[config.mk]
export PLATFORM = asap7
export DESIGN_NAME = wino_output_transform_flat
export DESIGN_NICKNAME = d
export VERILOG_FILES = /design/src/rtl/wino_pkg.sv /design/src/rtl/wino_output_transform_if.sv /design/src/rtl/wino_at_1d.sv /design/src/rtl/wino_output_transform.sv /design/src/flat_wrapper.sv
export SDC_FILE = /design/constraint.sdc
export NUM_CORES = 2
export LEC_CHECK = 0
export ABC_AREA = 1
export BUFFER_PORTS_ARGS = -buffer_cell BUFx2_ASAP7_75t_R
export CAP_MARGIN = 0
export CORE_UTILIZATION = 40
export CORNER = TC
export DETAILED_ROUTE_END_ITERATION = 6
export GPL_ROUTABILITY_DRIVEN = 0
export PLACE_DENSITY = 0.59
export SETUP_SLACK_MARGIN = 15.0
export SLEW_MARGIN = 0
export SYNTH_ARGS = -nofsm -noshare
export SYNTH_HDL_FRONTEND = slang
export SYNTH_SLANG_ARGS = --single-unit
[constraint.sdc]
# times in ps, capacitances in fF
create_clock -name clk -period 740 [get_ports clk]
set_input_delay 74 -clock clk [delete_from_list [all_inputs] [get_ports clk]]
set_output_delay 74 -clock clk [all_outputs]
set_load 1 [all_outputs]
[src/rtl/wino_pkg.sv]
// wino_pkg: shared FSM state, tile geometry, default widths and packing helper for the Winograd output stage
package wino_pkg;
  typedef enum logic [1:0] {ACCUM, XF1, XF2, OUT} state_t;
  localparam int TILE_IN  = 4;
  localparam int TILE_OUT = 2;
  localparam int DEF_WP   = 24;
  localparam int DEF_WA   = 32;
  // element k = 4r+c sits at bits [(15-k)*w +: w], element 00 in the MSBs
  function automatic int elem_lsb(input int k, input int w);
    return (TILE_IN * TILE_IN - 1 - k) * w;
  endfunction
endpackage

[src/rtl/wino_output_transform_if.sv]
// wino_output_transform_if: product-tile input and 2x2 output-tile handshakes
interface wino_output_transform_if #(
  parameter int WP = 24,
  parameter int WA = 32,
  parameter int WY = WA + 4
);
  logic [16*WP-1:0] in_data;
  logic             in_valid;
  logic             in_last;
  logic             in_ready;
  logic [4*WY-1:0]  out_data;
  logic             out_valid;
  logic             out_ready;
  modport master (output in_data, in_valid, in_last, out_ready, input in_ready, out_data, out_valid);
  modport slave  (input in_data, in_valid, in_last, out_ready, output in_ready, out_data, out_valid);
endinterface

[src/rtl/wino_at_1d.sv]
// wino_at_1d: 1-D A' transform, (a,b,c,d) -> (a+b+c, b-c-d)
module wino_at_1d #(
  parameter int W = 36
) (
  input  logic signed [W-1:0] a,
  input  logic signed [W-1:0] b,
  input  logic signed [W-1:0] c,
  input  logic signed [W-1:0] d,
  output logic signed [W-1:0] p,
  output logic signed [W-1:0] q
);
  assign p = a + b + c;
  assign q = b - c - d;
endmodule

[src/rtl/wino_output_transform.sv]
// wino_output_transform: accumulates 4x4 product tiles over channels, then Y = A'.M.A per tile.
// Define WINO_OUT_RELU_EN to clamp each output element at zero.
module wino_output_transform
  import wino_pkg::*;
#(
  parameter int WP = DEF_WP,
  parameter int WA = DEF_WA
) (
  input logic clk,
  input logic rst,
  wino_output_transform_if.slave io
);
  localparam int WY = WA + 4;
  localparam int NE = TILE_IN * TILE_IN;
  localparam int NY = TILE_OUT * TILE_OUT;
  state_t state;
  logic first;
  logic signed [WA-1:0] acc  [NE];
  logic signed [WA-1:0] prod [NE];
  logic signed [WY-1:0] t    [TILE_OUT*TILE_IN];
  logic signed [WY-1:0] tn   [TILE_OUT*TILE_IN];
  logic signed [WY-1:0] y    [NY];
  logic signed [WY-1:0] yc   [NY];
  logic [4*WY-1:0] out_q;
  for (genvar k = 0; k < NE; k++) begin : g_prod
    assign prod[k] = WA'(signed'(io.in_data[elem_lsb(k, WP) +: WP]));
  end
  // column pass: T row 0 in tn[0..3], T row 1 in tn[4..7]
  for (genvar j = 0; j < TILE_IN; j++) begin : g_col
    wino_at_1d #(.W(WY)) u_col (
      .a(WY'(acc[j])),
      .b(WY'(acc[TILE_IN+j])),
      .c(WY'(acc[2*TILE_IN+j])),
      .d(WY'(acc[3*TILE_IN+j])),
      .p(tn[j]),
      .q(tn[TILE_IN+j])
    );
  end
  for (genvar i = 0; i < TILE_OUT; i++) begin : g_row
    wino_at_1d #(.W(WY)) u_row (
      .a(t[TILE_IN*i]),
      .b(t[TILE_IN*i+1]),
      .c(t[TILE_IN*i+2]),
      .d(t[TILE_IN*i+3]),
      .p(y[TILE_OUT*i]),
      .q(y[TILE_OUT*i+1])
    );
  end
  for (genvar k = 0; k < NY; k++) begin : g_clamp
`ifdef WINO_OUT_RELU_EN
    assign yc[k] = y[k][WY-1] ? '0 : y[k];
`else
    assign yc[k] = y[k];
`endif
  end
  assign io.in_ready  = state == ACCUM;
  assign io.out_valid = state == OUT;
  assign io.out_data  = out_q;
  always_ff @(posedge clk) begin
    if (rst) begin
      state <= ACCUM;
      first <= 1'b1;
      acc   <= '{default: '0};
      t     <= '{default: '0};
      out_q <= '0;
    end else begin
      case (state)
        ACCUM: if (io.in_valid) begin
          for (int k = 0; k < NE; k++) acc[k] <= first ? prod[k] : acc[k] + prod[k];
          first <= 1'b0;
          if (io.in_last) state <= XF1;
        end
        XF1: begin
          t     <= tn;
          state <= XF2;
        end
        XF2: begin
          out_q <= {yc[0], yc[1], yc[2], yc[3]};
          state <= OUT;
        end
        default: if (io.out_ready) begin
          first <= 1'b1;
          state <= ACCUM;
        end
      endcase
    end
  end
endmodule

[src/flat_wrapper.sv]
// flat-port wrapper written by rule: the top's interface ports become plain ports
module wino_output_transform_flat import wino_pkg::*;
#(
  parameter int WP = DEF_WP,
  parameter int WA = DEF_WA
)
  (clk, rst, io_in_data, io_in_valid, io_in_last, io_out_ready, io_in_ready, io_out_data, io_out_valid);
  wino_output_transform_if #(.WP(WP), .WA(WA)) io_i ();
  input logic clk;
  input logic rst;
  input wire logic [$bits(io_i.in_data)-1:0] io_in_data;
  input wire logic [$bits(io_i.in_valid)-1:0] io_in_valid;
  input wire logic [$bits(io_i.in_last)-1:0] io_in_last;
  input wire logic [$bits(io_i.out_ready)-1:0] io_out_ready;
  output wire logic [$bits(io_i.in_ready)-1:0] io_in_ready;
  output wire logic [$bits(io_i.out_data)-1:0] io_out_data;
  output wire logic [$bits(io_i.out_valid)-1:0] io_out_valid;
  assign io_i.in_data = io_in_data;
  assign io_i.in_valid = io_in_valid;
  assign io_i.in_last = io_in_last;
  assign io_i.out_ready = io_out_ready;
  assign io_in_ready = io_i.in_ready;
  assign io_out_data = io_i.out_data;
  assign io_out_valid = io_i.out_valid;
  wino_output_transform #(.WP(WP), .WA(WA)) u_core (.clk(clk), .rst(rst), .io(io_i));
endmodule
[Word level (Yosys, flattened, before mapping)]
Index checks and enable logic that the tools add are counted.
Cells by class
  reduce and logical (&&, ||, !) cells: 7
  eq/ne operators: 5
  bitwise operators: 1
  multiplexer cells: 23
  add/subtract/negate cells: 40
Operator list (count)
  $add 32x24->32: 16
  $mux 32: 16
  $add 36x36->36: 4
  $sub 36x36->36: 4
  $add 33x32->34: 4
  $sub 33x32->34: 4
  $add 32x32->33: 4
  $sub 32x32->33: 4
  $mux 2: 3
  $pmux 2 s3: 1
  $reduce_and 3->1: 2
  $eq 2x2->1 const B: 2
  $ne 2x2->1 const B: 2
  $reduce_bool 4->1: 1
  $eq 2x1->1 const B: 1
  $logic_not 2->1: 1
  $mux 1: 2
  $pmux 1 s2: 1
  $reduce_and 2->1: 1
  $reduce_bool 2->1: 1
  $reduce_or 2->1: 1
  $not 1->1: 1
Storage, ports and cells
  logic and storage cells: 103
  output and inout port bits: 146
  register bits: 947

[Depth between registers and ports, before layout]
  word-level depth: 4
  gate-level depth with buffers: 17

[Cells and area by module]
From an unflattened synthesis, not the netlist that was laid out.
Second synthesis, totals
  cell total of the unflattened synthesis: 17134
  area total of the unflattened synthesis: 1872.859 um^2
Modules (own cells, without submodules)
  wino_output_transform: sequential area each 276.145 um^2, instances 1, cells each 11729, area each 1306.689 um^2
  wino_at_1d (u_core.g_col[0].u_col ...): sequential area each 0.000 um^2, instances 5, cells each 903, area each 94.508 um^2
  wino_at_1d (u_core.g_row[1].u_row): sequential area each 0.000 um^2, instances 1, cells each 890, area each 93.633 um^2

[Worst setup path before layout]
Ideal clock, no wire load.
  kind: register to register
  start: reg u_core.acc[131] (netlist name)
  end: reg u_core.t[163] (netlist name)
  clock period less this slack: 443.5 ps
  stages on the path, launching flop included: 12
  data arrival time: 422.4 ps
  slack: 296.5 ps
  library setup time: 21.1 ps
  path through: DFFHQNx1 -> INVx1 -> FAx1 -> XOR2x2 -> AND3x1 -> AOI21x1 -> OA21x2 -> OAI21x1 -> AND3x1 -> NOR2x1 -> XOR2x2 -> AOI21x1
On the way
  cells in the longest elaborated chain, start to end: 1
Ends and longest elaborated chain
  from (decl): line wino_output_transform.sv:18  | logic signed [WA-1:0] acc [NE];
  from (signal assigned): line wino_output_transform.sv:63  | acc <= '{default: '0};
  $add 33x32->34: line wino_at_1d.sv:12  | assign p = a + b + c;
  to (signal assigned): line wino_output_transform.sv:74  | t <= tn;
  to (decl): line wino_output_transform.sv:20  | logic signed [WY-1:0] t [TILE_OUT*TILE_IN];
No other way between the ends.
A chain may end at the register's enable or synchronous reset.

[Worst setup path in the final report]
  start: reg u_core.state[1]
  end: reg u_core.t[201] (netlist name)
On the way
  cells in the longest elaborated chain, start to end: 1
Ends and longest elaborated chain
  from (decl): line wino_output_transform.sv:16  | state_t state;
  from (signal assigned): line wino_output_transform.sv:61  | state <= ACCUM;
  from (signal assigned): line wino_output_transform.sv:71  | if (io.in_last) state <= XF1;
  from (signal assigned): line wino_output_transform.sv:75  | state <= XF2;
  $eq 2x1->1: line wino_output_transform.sv:67  | case (state)
No other way between the ends.

==> metrics.txt <==
Setup WS post-layout 218 ps; fmax 1910 MHz; # setup viols final 0; CORE AREA 4100 µm²; reg2reg start u_core.state[1]; worst hold endpoint u_core.acc[165]; PwrDens 5740 nW/µm²; final cell count without fillers 16,400; Max FO, Critical Path 87; r2r setup slk 218 ps; Starting Density 0.401; critical path startpoint category flip-flop; WP data arrival 613 ps; DP HPWL 47.1 mm; global route overflow 0; sequential cell area fraction in the yosys report 0.165; WL per Instance 3.39 µm; die area 4380 µm²; M2 Routed Length 20.4 mm; Min Clock Period, post-route 522 ps; Peak supply drop 0.00283 V; DRT Pass-1 Iters 7; TritonCTS clock tree built; wire length of the first global-routing pass 76.6 mm; number of max-cap violations 0; die width 66.1 µm; Fin Setup TNS 0 ps; Util after Layout 0.426; Post-Synthesis Cells 15,000; leak pwr 1520 nW; M4 Routed Length 7.09 mm; classification of the worst setup path reg -> reg; H-Tree Depth 3; Clock Path Buffers 4; CTS Sinks 931; asr flop ratio synth 0; final max-slew violation count 110; M3 wire length 25.7 mm; syn_area_per_cell 0.110 µm²; Post-Syn Nets 15,800; # diodes 0; I/O pins 535; clock latency on the worst-skew pair 122 ps; Vias per Instance 7.98; RSZ-0062 raised after global routing no; largest net degree at the start of global routing 111; Netlist cell types 44; mapped cell area 1650 µm²; share of cells above drive strength 1 0.332; Overall Global Routing Usage 0.147; Vias 131,000; WHS Path Cells 4; Synth Register Bits 931; slew margin rel. -0.261; r2r endpoint u_core.t[201]; area delta synth->final 6.21%; pre-CTS setup slack 255 ps; Least-Margin Pin Slew 403 ps; Port Buffers 534; drc violations 0; Iteration-0 DRC Markers 2,145; clock skew 14.4 ps; Std-Cell Rows 237; min-delay src io_in_data[125]; clk slew on worst S/H paths 18 ps; vias in the first global route 111,000; fin crit share 0.706; Detail Route Antenna Nets 0; Post-synth top flop DFFHQNx1; synth warn 1; WL final 55.4 mm; root buffer cell BUFx16f; post-CTS sizing 0; setup repair bufs after CTS 0; worst min path class in -> reg; DP Cell Count 15,900; Layout Nets 16,400; status complete, but fails checks; Worst setup EP type flip-flop; Die Span Y 66.1 µm; Fin. Hold Viols 0; worst path required time 831 ps; worst reg2reg path depth 6; failing checks max-slew violations; # fillers 22,400; TritonCTS buffer count 70
==> what timing repair did <==
action	in CTS	in global routing
setup endpoints to repair	0	0
hold buffers	380	0
hold endpoints to repair	286	0
==> how the worst max path moves through the flow <==
stage                          to             from  cells past startpoint
floorplan           u_core.t[163]  u_core.acc[131]                     11
global placement    u_core.t[163]  u_core.acc[131]                     11
finish              u_core.t[201]  u_core.state[1]                      6
global route        u_core.t[201]  u_core.state[1]                      6
CTS                 u_core.t[163]  u_core.acc[131]                     11
detailed placement  u_core.t[243]  u_core.acc[193]                     14
==> critical path, cell delays in order, from the launching register on <==
cell and delay (ps):
DFFHQNx1 74, INVx1 22, NOR2x1 80, INVx4 90, BUFx10 67, AO21x1 55, AOI21x1 14
==> Yosys cell counts, types with 11 or more instances <==
library cell,count,area share
AND2x2,1359,0.072
OR3x1,94,0.0050
AO22x1,22,0.0018
NOR2x1,1163,0.062
DFFHQNx1,931,0.16
NAND3x1,19,0.0019
MAJx2,24,0.0019
OAI21x1,720,0.051
AO32x1,16,0.0011
OR2x2,168,0.0089
FAx1,402,0.050
AO21x1,1773,0.094
XOR2x1,11,0.0012
OAI22x1,26,0.0023
BUFx3,26,0.0014
OA211x2,11,0.00078
NOR3x1,50,0.0049
AOI21x1,1646,0.12
OA21x2,1001,0.062
NAND2x1,896,0.048
AOI22x1,41,0.0036
XOR2x2,935,0.091
INVx1,2423,0.064
INVx2,43,0.0015
AO221x1,29,0.0026
AND3x1,149,0.0079
BUFx6f,11,0.00097
AOI221x1,21,0.0026
BUFx2,407,0.018
XNOR2x2,526,0.051
OR4x1,16,0.00099
==> stage by stage <==
stage / area, µm² / hold WS [ps] / power [mW]
after CTS: 1750 / 0.0895 / 9.99
after global routing: 1750 / 11.1 / 10.3
final: 1750 / 22.3 / 10.0
after detailed placement: 1680 / 53.3 / 8.20
after global placement: 1680 / 53.1 / 8.18
after floorplan: 1650 / 51.4 / 7.26
==> placed cells by master (no fill, tap or decap), types with 7 or more instances in the layout <==
cell / netlist / final
OA211x2: 11 / 11
NAND2x1: 896 / 896
AO32x1: 16 / 16
OR4x1: 16 / 16
BUFx4f: 1 / 8
NAND3x1: 19 / 19
NOR3x1: 50 / 50
FAx1: 402 / 402
AO21x1: 1773 / 1773
OR2x2: 168 / 168
OAI21x1: 720 / 720
XOR2x1: 11 / 11
NOR2x1: 1163 / 1163
AOI21x1: 1646 / 1646
OR3x1: 94 / 94
BUFx2: 407 / 914
AND2x2: 1359 / 1359
AND4x1: 7 / 7
DFFHQNx1: 931 / 930
BUFx6f: 11 / 23
BUFx16f: 0 / 9
AO221x1: 29 / 29
AND3x1: 149 / 149
XNOR2x2: 526 / 526
BUFx10: 0 / 13
OA21x2: 1001 / 1001
MAJx2: 24 / 24
BUFx3: 26 / 43
AOI221x1: 21 / 21
AOI22x1: 41 / 41
BUFx24: 0 / 74
INVx3: 0 / 13
AO22x1: 22 / 22
XOR2x2: 935 / 935
INVx2: 43 / 43
INVx1: 2423 / 2418
OAI22x1: 26 / 26
==> per-layer routing <==
layer	share of wire	up-vias	GRT usage
M1	-	48500	-
M2	0.37	74000	0.333
M3	0.46	7263	0.288
M4	0.13	779	0.0611
M5	0.038	44	0.0344
M6	0.0018	2	0.00117
M7	0	-	0
==> cell type report <==
cell class              instances  area [µm²]  area share
inverters                    2466         109      0.0622
clock buffers                  95        35.8      0.0205
clock inverters                26        3.51     0.00201
repair buffers                991        77.1      0.0441
multi-input cells           11100        1230       0.704
flip-flops and latches        931         272       0.155
well taps                     713        20.8      0.0119
==> sequential cells by signal, summed over array words and instances (netlist names) <==
register            flops
u_core.io.out_data    144
u_core.acc            512
u_core.t              272
u_core.state            2
u_core.first            1
==> kinds of logic after synthesis <==
group	Yosys count	share of synthesized area
DFF	931	0.165
buffers and inverters	2925	0.0873
AOI/OAI and AO/OA	5313	0.340
adders and majority gates	427	0.0519
and+or+nand+nor	3931	0.213
xor gates and xnor gates	1475	0.144
==> power breakdown <==
group	total [mW]	internal (mW)	leakage, nW	switching, mW
Clock	1.78	1.11	60.8	0.676
Combinational	6.27	2.77	1250	3.50
Sequential	1.98	1.74	209	0.244
Note: power is estimated with default switching activity, not from simulation.
